===== src/rtl/biphase_decoder.sv =====
// Biphase-mark receive decoder: oversamples the line, classifies
// edge spacing and emits decoded bits as one-cycle strobes.
module biphase_decoder #(
  parameter int CYCLES_PER_BIT = 16
) (
  input  logic clk,
  input  logic rst_n,
  input  logic biphase_in,
  output logic data_out,
  output logic data_valid,
  output logic locked,
  output logic error_out
);

  localparam int H   = CYCLES_PER_BIT / 2;
  localparam int SAT = (5 * H + 1) / 2;
  localparam int CW  = $clog2(SAT + 1);
  localparam logic [CW-1:0] SATV = CW'(SAT);

  typedef enum logic [1:0] {
    IDLE,
    ALIGN,
    BOUNDARY,
    MID
  } state_t;

  state_t state, state_n;

  logic s1, s2, s3;
  logic edge_q;
  logic [CW-1:0] cnt;
  logic gl, sh, timeout;
  logic dv_n, err_n, dout_n, lock_n;

  // Thresholds compared at 2x so odd H keeps exact half-cycle bounds
  assign gl = (2 * int'(cnt)) < H;
  assign sh = !gl && ((2 * int'(cnt)) < 3 * H);
  assign timeout = (cnt == SATV) && (state != IDLE);

  always_ff @(posedge clk or negedge rst_n) begin
    if (!rst_n) begin
      s1     <= 1'b0;
      s2     <= 1'b0;
      s3     <= 1'b0;
      edge_q <= 1'b0;
      cnt    <= '0;
    end else begin
      s1     <= biphase_in;
      s2     <= s1;
      s3     <= s2;
      edge_q <= s2 ^ s3;
      if (edge_q)
        cnt <= CW'(1);
      else if (cnt < SATV)
        cnt <= cnt + CW'(1);
    end
  end

  always_comb begin
    state_n = state;
    lock_n  = locked;
    dout_n  = data_out;
    dv_n    = 1'b0;
    err_n   = 1'b0;
    if (timeout) begin
      // An edge landing on the saturation cycle restarts alignment
      state_n = edge_q ? ALIGN : IDLE;
      lock_n  = 1'b0;
      err_n   = locked;
    end else if (edge_q) begin
      unique case (state)
        IDLE: state_n = ALIGN;
        ALIGN: begin
          if (!gl && !sh) begin
            dv_n    = 1'b1;
            dout_n  = 1'b0;
            lock_n  = 1'b1;
            state_n = BOUNDARY;
          end
        end
        BOUNDARY: begin
          unique case (1'b1)
            gl: begin
              err_n   = 1'b1;
              lock_n  = 1'b0;
              state_n = ALIGN;
            end
            sh: state_n = MID;
            default: begin
              dv_n   = 1'b1;
              dout_n = 1'b0;
            end
          endcase
        end
        MID: begin
          if (sh) begin
            dv_n    = 1'b1;
            dout_n  = 1'b1;
            state_n = BOUNDARY;
          end else begin
            err_n   = 1'b1;
            lock_n  = 1'b0;
            state_n = ALIGN;
          end
        end
        default: state_n = IDLE;
      endcase
    end
  end

  always_ff @(posedge clk or negedge rst_n) begin
    if (!rst_n) begin
      state      <= IDLE;
      data_out   <= 1'b0;
      data_valid <= 1'b0;
      locked     <= 1'b0;
      error_out  <= 1'b0;
    end else begin
      state      <= state_n;
      data_out   <= dout_n;
      data_valid <= dv_n;
      locked     <= lock_n;
      error_out  <= err_n;
    end
  end

endmodule

===== config.mk =====
export PLATFORM = ihp-sg13g2
export DESIGN_NAME = biphase_decoder
export DESIGN_NICKNAME = d
export VERILOG_FILES = /design/src/rtl/biphase_decoder.sv
export SDC_FILE = /design/constraint.sdc
export NUM_CORES = 1
export LEC_CHECK = 0
export CAP_MARGIN = 20
export CORE_AREA = 20 20 83 86
export DETAILED_ROUTE_END_ITERATION = 8
export DIE_AREA = 0 0 103 106
export DONT_BUFFER_PORTS = 1
export GPL_TIMING_DRIVEN = 0
export PLACE_DENSITY = 0.54
export SLEW_MARGIN = 20
export SYNTH_ARGS = -nofsm -noshare
export SYNTH_HDL_FRONTEND = slang
export SYNTH_SLANG_ARGS = --single-unit

===== constraint.sdc =====
create_clock -name clk -period 1.2 [get_ports clk]
set_input_delay 0.24 -clock clk [delete_from_list [all_inputs] [get_ports clk]]
set_output_delay 0.24 -clock clk [all_outputs]
set_load 0.005 [all_outputs]

Word-level counts from Yosys, hierarchy flattened
Index checks and enable logic that the tools add are counted. Widths: inputs -> output; s select.

Add/subtract/negate cells: 1. $mul: 0. Divide/modulo/power cells: 0. $lt $le $gt $ge: 3. Equality and inequality tests: 11. Shift-type cells: 0. Mux-type cells: 30. Bitwise logic cells: 2. Reduce and logical (&&, ||, !) cells: 15.

Operator list (count): $mux 1 (18); $mux 5 (2); $ne 3x3->1 const B (3); $pmux 1 s3 (3); $mux 2 (4); $pmux 2 s4 (1); $lt 6x4->1 const B (1); $lt 6x5->1 const B (1); $ne 2x2->1 const B (3); $reduce_and 6->1 (1); $reduce_bool 2->1 (3); $add 5x1->5 const B (1); $eq 5x5->1 const B (1); $lt 5x5->1 const B (1); $reduce_and 5->1 (1); $eq 2x2->1 const B (2); $ne 4x4->1 const B (1); $pmux 2 s2 (1); $reduce_bool 4->1 (1); $logic_and 1x1->1 (3); $reduce_and 3->1 (1); $reduce_bool 3->1 (1); $eq 2x1->1 const B (1); $logic_not 1->1 (2); other kinds (5) (5).

Register bits: 15. Latch bits: 0. RAM bits: 0. Bits in read-only memories: 0. Bits of input ports: 3. Word-level logic and storage cells: 72. Memories kept: 0.

Depth between registers and ports, before layout
Gate-level depths: netlist of run 1.

Word-level depth: 9. Gate-level depth with buffers: 5. Depth with buffers taken out: 4.

Worst setup path before layout of run 1
Ideal clock, no wire load.

Path kind: register to register. Start point: register cnt[2]. End point: register locked. Library setup time: 139 ps. Arrival: 710 ps. Data required time: 1061 ps. Slack: 351 ps. Cell stages (with the launch flop): 6. Buffers on the path: 1. Cell sequence: dfrbpq_1 -> buf_16 -> a21o_2 -> a22oi_1 -> nand2b_1 -> a221oi_1.

Longest elaborated chain between the ends: 7. Elaborated cells between the ends (all ways): 15. Those cells by class: order compare: 2; eq/ne: 4; mux: 1; reduce/logical: 8.

RTL lines: from (decl) (RTL line 31) `logic [CW-1:0] cnt;`; from (signal assigned) (RTL line 55) `cnt <= cnt + CW'(1);`; $lt 6x4->1 (RTL line 36) `assign gl = (2 * int'(cnt)) < H;`; $logic_not 1->1 (RTL line 37, 74); $logic_and 1x1->1 (RTL line 37) `assign sh = !gl && ((2 * int'(cnt)) < 3 * H);`; $logic_not 1->1 (RTL line 74) `if (!gl && !sh) begin`; $logic_and 1x1->1 (RTL line 74); $ne 3x3->1 (no source line); $reduce_and 5->1 (no source line); to (signal assigned) (RTL line 122) `locked <= lock_n;`; to (decl) (RTL line 11) `output logic locked,`.

Several ways; a longest one is shown, not always the timed one. A chain may end at the register's enable or synchronous reset.

Worst setup path in the final report of run 1
Same ends and word-level chain as after synthesis.

==> results of run 1 <==
==> logic make-up (layout without fill, tap and decap cells) <==
| kind of cell | after synthesis | count (layout) | share of synthesized area (%) |
|---|---|---|---|
| and+or+nand+nor | 27 | 27 | 15.5 |
| buffers and inverters | 11 | 23 | 10.8 |
| AOI/OAI and AO/OA | 27 | 27 | 18.4 |
| xor gates and xnor gates | 5 | 5 | 4.97 |
| DFF | 15 | 15 | 50.3 |
==> cell usage after synthesis (all sizes together) <==
| cell type | number |
|---|---|
| nor3 | 4 |
| nor2 | 10 |
| a22oi | 3 |
| xnor2 | 2 |
| a21o | 3 |
| nand4 | 1 |
| o21ai | 11 |
| inv | 5 |
| dfrbpq | 15 |
| a221oi | 1 |
| buf | 6 |
| xor2 | 3 |
| a21oi | 9 |
| nand2b | 2 |
| nand2 | 7 |
| or2 | 2 |
| or3 | 1 |
==> cell type report <==
class / instances / area share [%]
flip-flops and latches: 15 / 47.3
multi-input cells: 59 / 36.5
plain buffers: 6 / 8.40
clock buffers: 5 / 2.92
repair buffers: 6 / 2.80
inverters: 5 / 1.75
clock inverters: 1 / 0.350
==> final timing paths <==
path / slack, ns / to / cells past startpoint
max reg2reg: 0.05 / locked / 6
max in group asynchronous: 1.02 / cnt[2] / 0
min reg2reg: 0.20 / s2 / 0
max: 0.05 / locked / 6
min: 0.08 / s1 / 0
min in group asynchronous: 0.15 / s2 / 0
==> critical path, stage by stage (launching register included) <==
cell,delay (ns)
dfrbpq_1,0.22
buf_16,0.09
buf_1,0.17
a21o_2,0.19
a22oi_1,0.09
nand2b_1,0.10
a221oi_1,0.14
==> power groups by stage <==
stage / clock (W) / sequential [W] / combinational (W)
after global routing: 0.000220 / 0.000764 / 0.000181
final: 0.000196 / 0.000760 / 0.000165
after detailed placement: 0 / 0.000770 / 0.000162
after floorplan: 0 / 0.000762 / 0.000136
after CTS: 0.000203 / 0.000762 / 0.000163
after global placement: 0 / 0.000769 / 0.000156
==> metrics by stage <==
step                setup WS [ns]  cells  hold WS, ns  total power [W]  area [um^2]
floorplan                   0.351     85        0.184         0.000898         1460
global placement            0.294     85        0.190         0.000925         1460
detailed placement         0.0818     91        0.191         0.000932         1500
CTS                        0.0581     97       0.0748          0.00113         1550
global route              0.00159     97       0.0585          0.00116         1550
finish                     0.0479     97       0.0836          0.00112         1550
==> per-layer routing <==
metal,global-route usage (%),vias to the layer above
Metal1,-,324
Metal2,8.18,286
Metal3,4.54,14
Metal4,0,0
Metal5,0,-
==> impl_metrics.json, run 1 <==
{
  "seq_area_um2": 735,
  "r2r-start": "cnt[2]",
  "wl_per_cell_um": 21.8,
  "drc": 0,
  "die_x_um": 103,
  "setup_viol": 0,
  "crit_path_end_kind": "register",
  "area_delta_synth_final_pct": 6.46,
  "yosysTopAreaCellShare_pct": 50.3,
  "fmax_mhz": 868,
  "synth_cell_types": 21,
  "grt_overflow": 0,
  "path_clk_slew_ns": 0.05,
  "die-area_um2": 10900,
  "wl_um": 2120,
  "num_vias": 624,
  "htree_levels": 2,
  "slew_viol_final": 0,
  "seq_area_frac_synth_pct": 50.3,
  "clk_latency_ns": 0.18,
  "cp.arrival_ns": 1.19,
  "cts_tree": "done",
  "rsz0062_at_grt": "no",
  "ant_nets": 0,
  "synth.avg_cell_area_um2": 17.2,
  "fin_skew_ns": 0.00373,
  "num_tap_cells": 0,
  "netSwitchingPower_w": 0.000219,
  "largest_register": "cnt",
  "final_cell_mix": "15 x dfrbpq_1, 11 x o21ai_1, 10 x nor2_1",
  "cp-start-kind": "register",
  "clkPwrFrac_pct": 17.5,
  "fin_util_pct": 41.2,
  "drv_fanout": 0,
  "p_leak_nw": 147,
  "hold_viol_final": 0,
  "dr_wl_metal3_um": 937,
  "num_rows": 16,
  "dp_hpwl_um": 1540,
  "startpoint": "cnt[2]",
  "synth_area_leaders": "dfrbpq_1 50%, o21ai_1 6.8%, a21oi_1 5.6%",
  "cp_data_required_time_ns": 1.24,
  "gp_congestion": 0.473,
  "nFillCells": 236,
  "ys_seq_elements": 15,
  "p_per_area_nw_per_um2": 721,
  "grt_pass1_wl_um": 3510,
  "drt-metal2-wl_um": 1120,
  "netlist_area_um2": 1460,
  "ys_warn_count": 1,
  "postCtsSetupRepairBufs": 0,
  "netlist.top_cell.by_area": "dfrbpq_1",
  "netlist_instances": 85,
  "top_regs": "cnt (5), state (2)",
  "post-route-period-util_pct": 96.0,
  "drt_iter0_markers": 32,
  "io_buffers": 0,
  "start_util_pct": 38.7,
  "slew_headroom_pct": 92.4,
  "clockBufferDepth": 2,
  "grt_max_degree": 16,
  "synth_fp_nets": 88,
  "swShare_pct": 19.5,
  "cts-resized-gates": 0,
  "hp-start": "biphase_in",
  "vias_per_cell": 6.43,
  "die_y_um": 106,
  "power_frac_seq_pct": 67.8,
  "hold_class": "primary input to register",
  "largest_reg_flops": 5,
  "core-area_um2": 3770,
  "clock-sinks": 15,
  "setup_tns_ns": 0,
  "multi_input_area_um2": 568,
  "antenna_found_initial": 0,
  "finalCriticalPeriod_ns": 1.15,
  "final_nets": 101,
  "grt_pass1_vias": 600,
  "maxCapViolCount": 0,
  "grt_usage_pct": 3.04,
  "cts_buffers": 5,
  "antenna_cells": 0,
  "pwr-share-comb_pct": 14.7,
  "ios": 7,
  "drive_gt1_share_pct": 11.3,
  "peakVddDrop_mv": 4.19,
  "intPower_w": 0.000902,
  "wl_metal4_um": 58,
  "top_layer": "Metal4",
  "worstPathMaxFanout": 8,
  "root_buffer": "buf_2",
  "hold_buffers": 0,
  "mostFrequentLayoutCell": "dfrbpq_1",
  "outcome": "complete, no violations",
  "tightestPinTransition_ns": 0.192,
  "firstDrtPassIters": 4,
  "criticalPathCategory": "register to register"
}
Note: power is estimated with default switching activity, not from simulation.
==> inputs of run 2 (changes only) <==
--- a/config.mk
+++ b/config.mk
@@ -6,12 +6,14 @@
 export NUM_CORES = 1
 export LEC_CHECK = 0
 export CAP_MARGIN = 20
+export CELL_PAD_IN_SITES_DETAIL_PLACEMENT = 1
+export CELL_PAD_IN_SITES_GLOBAL_PLACEMENT = 1
 export CORE_AREA = 20 20 83 86
 export DETAILED_ROUTE_END_ITERATION = 8
 export DIE_AREA = 0 0 103 106
 export DONT_BUFFER_PORTS = 1
 export GPL_TIMING_DRIVEN = 0
-export PLACE_DENSITY = 0.54
+export PLACE_DENSITY = 0.64
 export SLEW_MARGIN = 20
 export SYNTH_ARGS = -nofsm -noshare
 export SYNTH_HDL_FRONTEND = slang
==> run 2 against run 1 <==
Non-clock buffer count stayed put. Clock-buffer cell count stayed put. Clock skew is 0.0078 ns higher. Sequential share of layout area is 0.11 points lower. Critical endpoint unchanged.
==> impl_metrics.json, run 2 (synthesized netlist as in run 1, its figures left out) <==
{
  "cp-start-kind": "register",
  "setup_viol": 0,
  "postCtsSetupRepairBufs": 0,
  "cp.arrival_ns": 1.13,
  "fin_skew_ns": 0.0116,
  "worstPathMaxFanout": 8,
  "cp_data_required_time_ns": 1.24,
  "path_clk_slew_ns": 0.06,
  "die_y_um": 106,
  "num_tap_cells": 0,
  "p_total_w": 0.00113,
  "slew_headroom_pct": 92.4,
  "tightestPinTransition_ns": 0.190,
  "outcome": "complete, no violations",
  "timing.final.ws_setup_ns": 0.112,
  "antenna_cells": 0,
  "maxCapViolCount": 0,
  "final_cells": 97,
  "drc": 0,
  "firstDrtPassIters": 4,
  "start_util_pct": 38.7,
  "mostFrequentLayoutCell": "dfrbpq_1",
  "root_buffer": "buf_2",
  "wl_um": 2490,
  "num_vias": 601,
  "die_x_um": 103,
  "fin_area_um2": 1560,
  "gp_congestion": 0.461,
  "die-area_um2": 10900,
  "place_worst_setup_slack_ns": 0.0801,
  "ant_nets": 0,
  "io_buffers": 0,
  "crit_path_end_kind": "register",
  "antenna_found_initial": 0,
  "grt_pass1_wl_um": 4060,
  "rsz0062_at_grt": "no",
  "peakVddDrop_mv": 3.64,
  "largest_reg_flops": 5,
  "p_leak_nw": 138,
  "criticalPathCategory": "register to register",
  "finalCriticalPeriod_ns": 1.09,
  "p_per_area_nw_per_um2": 728,
  "grt_max_degree": 16,
  "drv_fanout": 0,
  "final_cell_mix": "15 x dfrbpq_1, 11 x o21ai_1, 10 x nor2_1",
  "clock-sinks": 15,
  "wl_per_cell_um": 25.7,
  "hold_class": "primary input to register",
  "grt_usage_pct": 3.59,
  "slew_viol_final": 0,
  "fmax_mhz": 919,
  "grt_overflow": 0,
  "top_regs": "cnt (5), state (2)",
  "ios": 7,
  "setup_tns_ns": 0,
  "largest_register": "cnt",
  "clk_latency_ns": 0.19,
  "area_delta_synth_final_pct": 6.71,
  "drt_iter0_markers": 31,
  "num_rows": 16,
  "dp_hpwl_um": 1800,
  "hold_viol_final": 0,
  "drive_gt1_share_pct": 13.4,
  "grt_pass1_vias": 653,
  "dp_cells": 91,
  "cts_buffers": 5,
  "vias_per_cell": 6.20,
  "clockBufferDepth": 2,
  "placed_area_um2": 1500,
  "final_nets": 101,
  "hold_buffers": 0,
  "htree_levels": 2,
  "core-area_um2": 3770,
  "cts_tree": "done",
  "post-route-period-util_pct": 90.7
}
[run 2: changes by cell type in the layout (fill, tap and decap cells not counted)]
cell	previous run	this run
buf_2	5	7
buf_1	8	6
[run 2: cell type report]
cell class | count | area, um^2
repair buffers | 6 | 47.2
flip-flops and latches | 15 | 735
plain buffers | 6 | 131
clock buffers | 5 | 45.4
clock inverters | 1 | 5.44
multi-input cells | 59 | 568
fillers | 272 | 2220
inverters | 5 | 27.2
[run 2: metal layers]
layer | up-vias | GRT usage [%] | wire [um]
Metal1 | 323 | - | -
Metal3 | 6 | 5.33 | 1030
Metal5 | - | 0 | 0
Metal2 | 272 | 9.70 | 1430
Metal4 | 0 | 0 | 37
[run 2: path summary, 6_finish.rpt]
| check | slack [ns] | to | cells after the start | from |
|---|---|---|---|---|
| min reg2reg | 0.20 | s2 | 0 | s1 |
| min | 0.08 | s1 | 0 | biphase_in |
| max in group asynchronous | 1.03 | edge_q | 0 | rst_n |
| max reg2reg | 0.11 | locked | 6 | cnt[2] |
| max | 0.11 | locked | 6 | cnt[2] |
| min in group asynchronous | 0.14 | state[0] | 0 | rst_n |
[run 2: repair_timing]
item | CTS | global route
gates resized for setup | 0 | 2
endpoints found under the setup margin | 0 | 1
endpoints found under the hold margin | 0 | 0
[run 2: worst max-delay path, cell delays in order, from the launching register on]
cell and delay, ns:
dfrbpq_1 0.22, buf_16 0.09, buf_2 0.12, a21o_2 0.16
a22oi_1 0.10, nand2b_1 0.10, a221oi_1 0.14
[run 2: report_power, final]
group,switching (W),total [W],internal (W)
Combinational,0.0000825,0.000171,0.0000889
Sequential,0.0000306,0.000761,0.000730
Clock,0.000117,0.000202,0.0000848
[run 2: per-stage QoR]
| stage | hold slack, ns | utilization [%] |
|---|---|---|
| 6_report | 0.0806 | 41.3 |
| 5_1_grt | 0.0553 | 41.3 |
| 4_1_cts | 0.0720 | 41.2 |
| 3_5_place_dp | 0.186 | 39.9 |
| 3_3_place_gp | 0.184 | 38.7 |
| 2_1_floorplan | 0.184 | - |
==> inputs of run 3 (changes only) <==
--- a/config.mk
+++ b/config.mk
@@ -12,7 +12,6 @@
 export DETAILED_ROUTE_END_ITERATION = 8
 export DIE_AREA = 0 0 103 106
 export DONT_BUFFER_PORTS = 1
-export GPL_TIMING_DRIVEN = 0
 export PLACE_DENSITY = 0.64
 export SLEW_MARGIN = 20
 export SYNTH_ARGS = -nofsm -noshare
==> run 3 against run 2 <==
Global-route usage down 0.40 points. Worst hold slack better by 0.0097 ns. Die area unchanged. Final cell count down 6.2%. Clock power about the same. Critical path depth down 2. Wire length down 11%. Sequential power up 1%. First-iteration DRC count down 23%. Flip-flop and latch count unchanged. Cell area down 8.5%. Non-clock buffer count down 6. Critical path type unchanged.
==> impl_metrics.json, run 3 (synthesized netlist as in run 1, its figures left out) <==
{
  "fin_area_um2": 1430,
  "num_tap_cells": 0,
  "mostFrequentLayoutCell": "dfrbpq_1",
  "die_x_um": 103,
  "ios": 7,
  "drive_gt1_share_pct": 8.79,
  "crit_path_end_kind": "register",
  "maxCapViolCount": 0,
  "cp-start-kind": "register",
  "cts_tree": "done",
  "num_rows": 16,
  "firstDrtPassIters": 3,
  "hold_viol_final": 0,
  "cp_data_required_time_ns": 1.24,
  "cp_slowest_stage_delay_ns": 0.27,
  "post-route-period-util_pct": 77.9,
  "core-area_um2": 3770,
  "hold_class": "primary input to register",
  "final_nets": 95,
  "grt_pass1_vias": 631,
  "placed_area_um2": 1380,
  "drc": 0,
  "ant_nets": 0,
  "top_regs": "cnt (5), state (2)",
  "wl_metal4_um": 9,
  "grt_overflow": 0,
  "grt_max_degree": 16,
  "path_clk_slew_ns": 0.05,
  "cp.arrival_ns": 0.97,
  "grt_usage_pct": 3.19,
  "io_buffers": 0,
  "largest_reg_flops": 5,
  "wl_per_cell_um": 24.4,
  "final_cell_mix": "15 x dfrbpq_1, 11 x o21ai_1, 10 x nor2_1",
  "die-area_um2": 10900,
  "cp_slowest_cell": "dfrbpq_1",
  "clock-sinks": 15,
  "hold_buffers": 0,
  "criticalPathCategory": "register to register",
  "nFillCells": 279,
  "p_per_area_nw_per_um2": 760,
  "tightestPinTransition_ns": 0.192,
  "setup_viol": 0,
  "dr_wl_metal3_um": 1000,
  "setup_tns_ns": 0,
  "largest_register": "cnt",
  "outcome": "complete, no violations",
  "clockBufferDepth": 2,
  "slew_viol_final": 0,
  "drt_iter0_markers": 24,
  "worstPathMaxFanout": 7,
  "wl_um": 2220,
  "cts-resized-gates": 0,
  "drv_fanout": 0,
  "area_delta_synth_final_pct": -2.36,
  "finalCriticalPeriod_ns": 0.935,
  "root_buffer": "buf_2",
  "num_vias": 578,
  "cts_buffers": 5,
  "htree_levels": 2,
  "postCtsSetupRepairBufs": 0,
  "clk_latency_ns": 0.18,
  "drt-metal2-wl_um": 1210,
  "rsz0062_at_grt": "no",
  "gp_congestion": 0.462,
  "p_leak_nw": 141,
  "peakVddDrop_mv": 4.48,
  "grt_pass1_wl_um": 3670,
  "fmax_mhz": 1070,
  "crit_path_cell_trace": "a21o_2, a22oi_1, nand2b_1, a221oi_1",
  "vias_per_cell": 6.35,
  "start_util_pct": 38.7,
  "antenna_found_initial": 0,
  "dp_hpwl_um": 1630,
  "die_y_um": 106,
  "fin_skew_ns": 0.00653,
  "slew_headroom_pct": 92.3,
  "antenna_cells": 0
}
[run 3: cell types whose count changed in the layout (fill, tap and decap cells not counted), sizes merged]
cell  change
buf       -6
[run 3: cell type report]
cell class              instances  area (um^2)  area share (%)
multi-input cells              59          568            39.8
repair buffers                  6         45.4            3.18
clock buffers                   5         45.4            3.18
flip-flops and latches         15          735            51.5
inverters                       5         27.2            1.91
clock inverters                 1         5.44           0.382
[run 3: routing by layer]
layer   vias to the layer above  share of wire (%)  global-route usage (%)
Metal4                        0               0.40                  0.0460
Metal1                      310                  -                       -
Metal2                      266                 54                    7.91
Metal5                        -                  0                       0
Metal3                        2                 45                    5.20
[run 3: where the power goes]
part / internal, W / switching, W / total (W)
sequential: 0.000730 / 0.0000416 / 0.000772
combinational: 0.0000505 / 0.0000608 / 0.000111
clock: 0.0000849 / 0.000115 / 0.000200
[run 3: worst paths after layout]
check	cells past startpoint	slack (ns)	to	start
worst max-delay path	4	0.26	locked	cnt[3]
worst min-delay path	0	0.09	s1	biphase_in
worst max register to register	4	0.26	locked	cnt[3]
worst min register to register	0	0.20	s2	s1
max in group asynchronous	0	1.02	cnt[0]	rst_n
min in group asynchronous	0	0.15	state[1]	rst_n
[run 3: stage by stage]
stage	setup slack, ns	power (W)	hold slack (ns)	utilization (%)	std cells
final	0.265	0.00108	0.0903	37.8	91
after global placement	0.294	0.000889	0.187	36.4	85
after CTS	0.259	0.00109	0.0815	37.8	91
after global routing	0.182	0.00113	0.0626	37.8	91
after detailed placement	0.280	0.000895	0.188	36.4	85
after floorplan	0.351	0.000898	0.184	-	85
[run 3: worst max-delay path, delay by kind of cell, from the launching register on]
family             cells  cell delay [ns]
AOI/OAI and AO/OA      3             0.43
DFF                    1             0.27
and+or+nand+nor        1             0.10
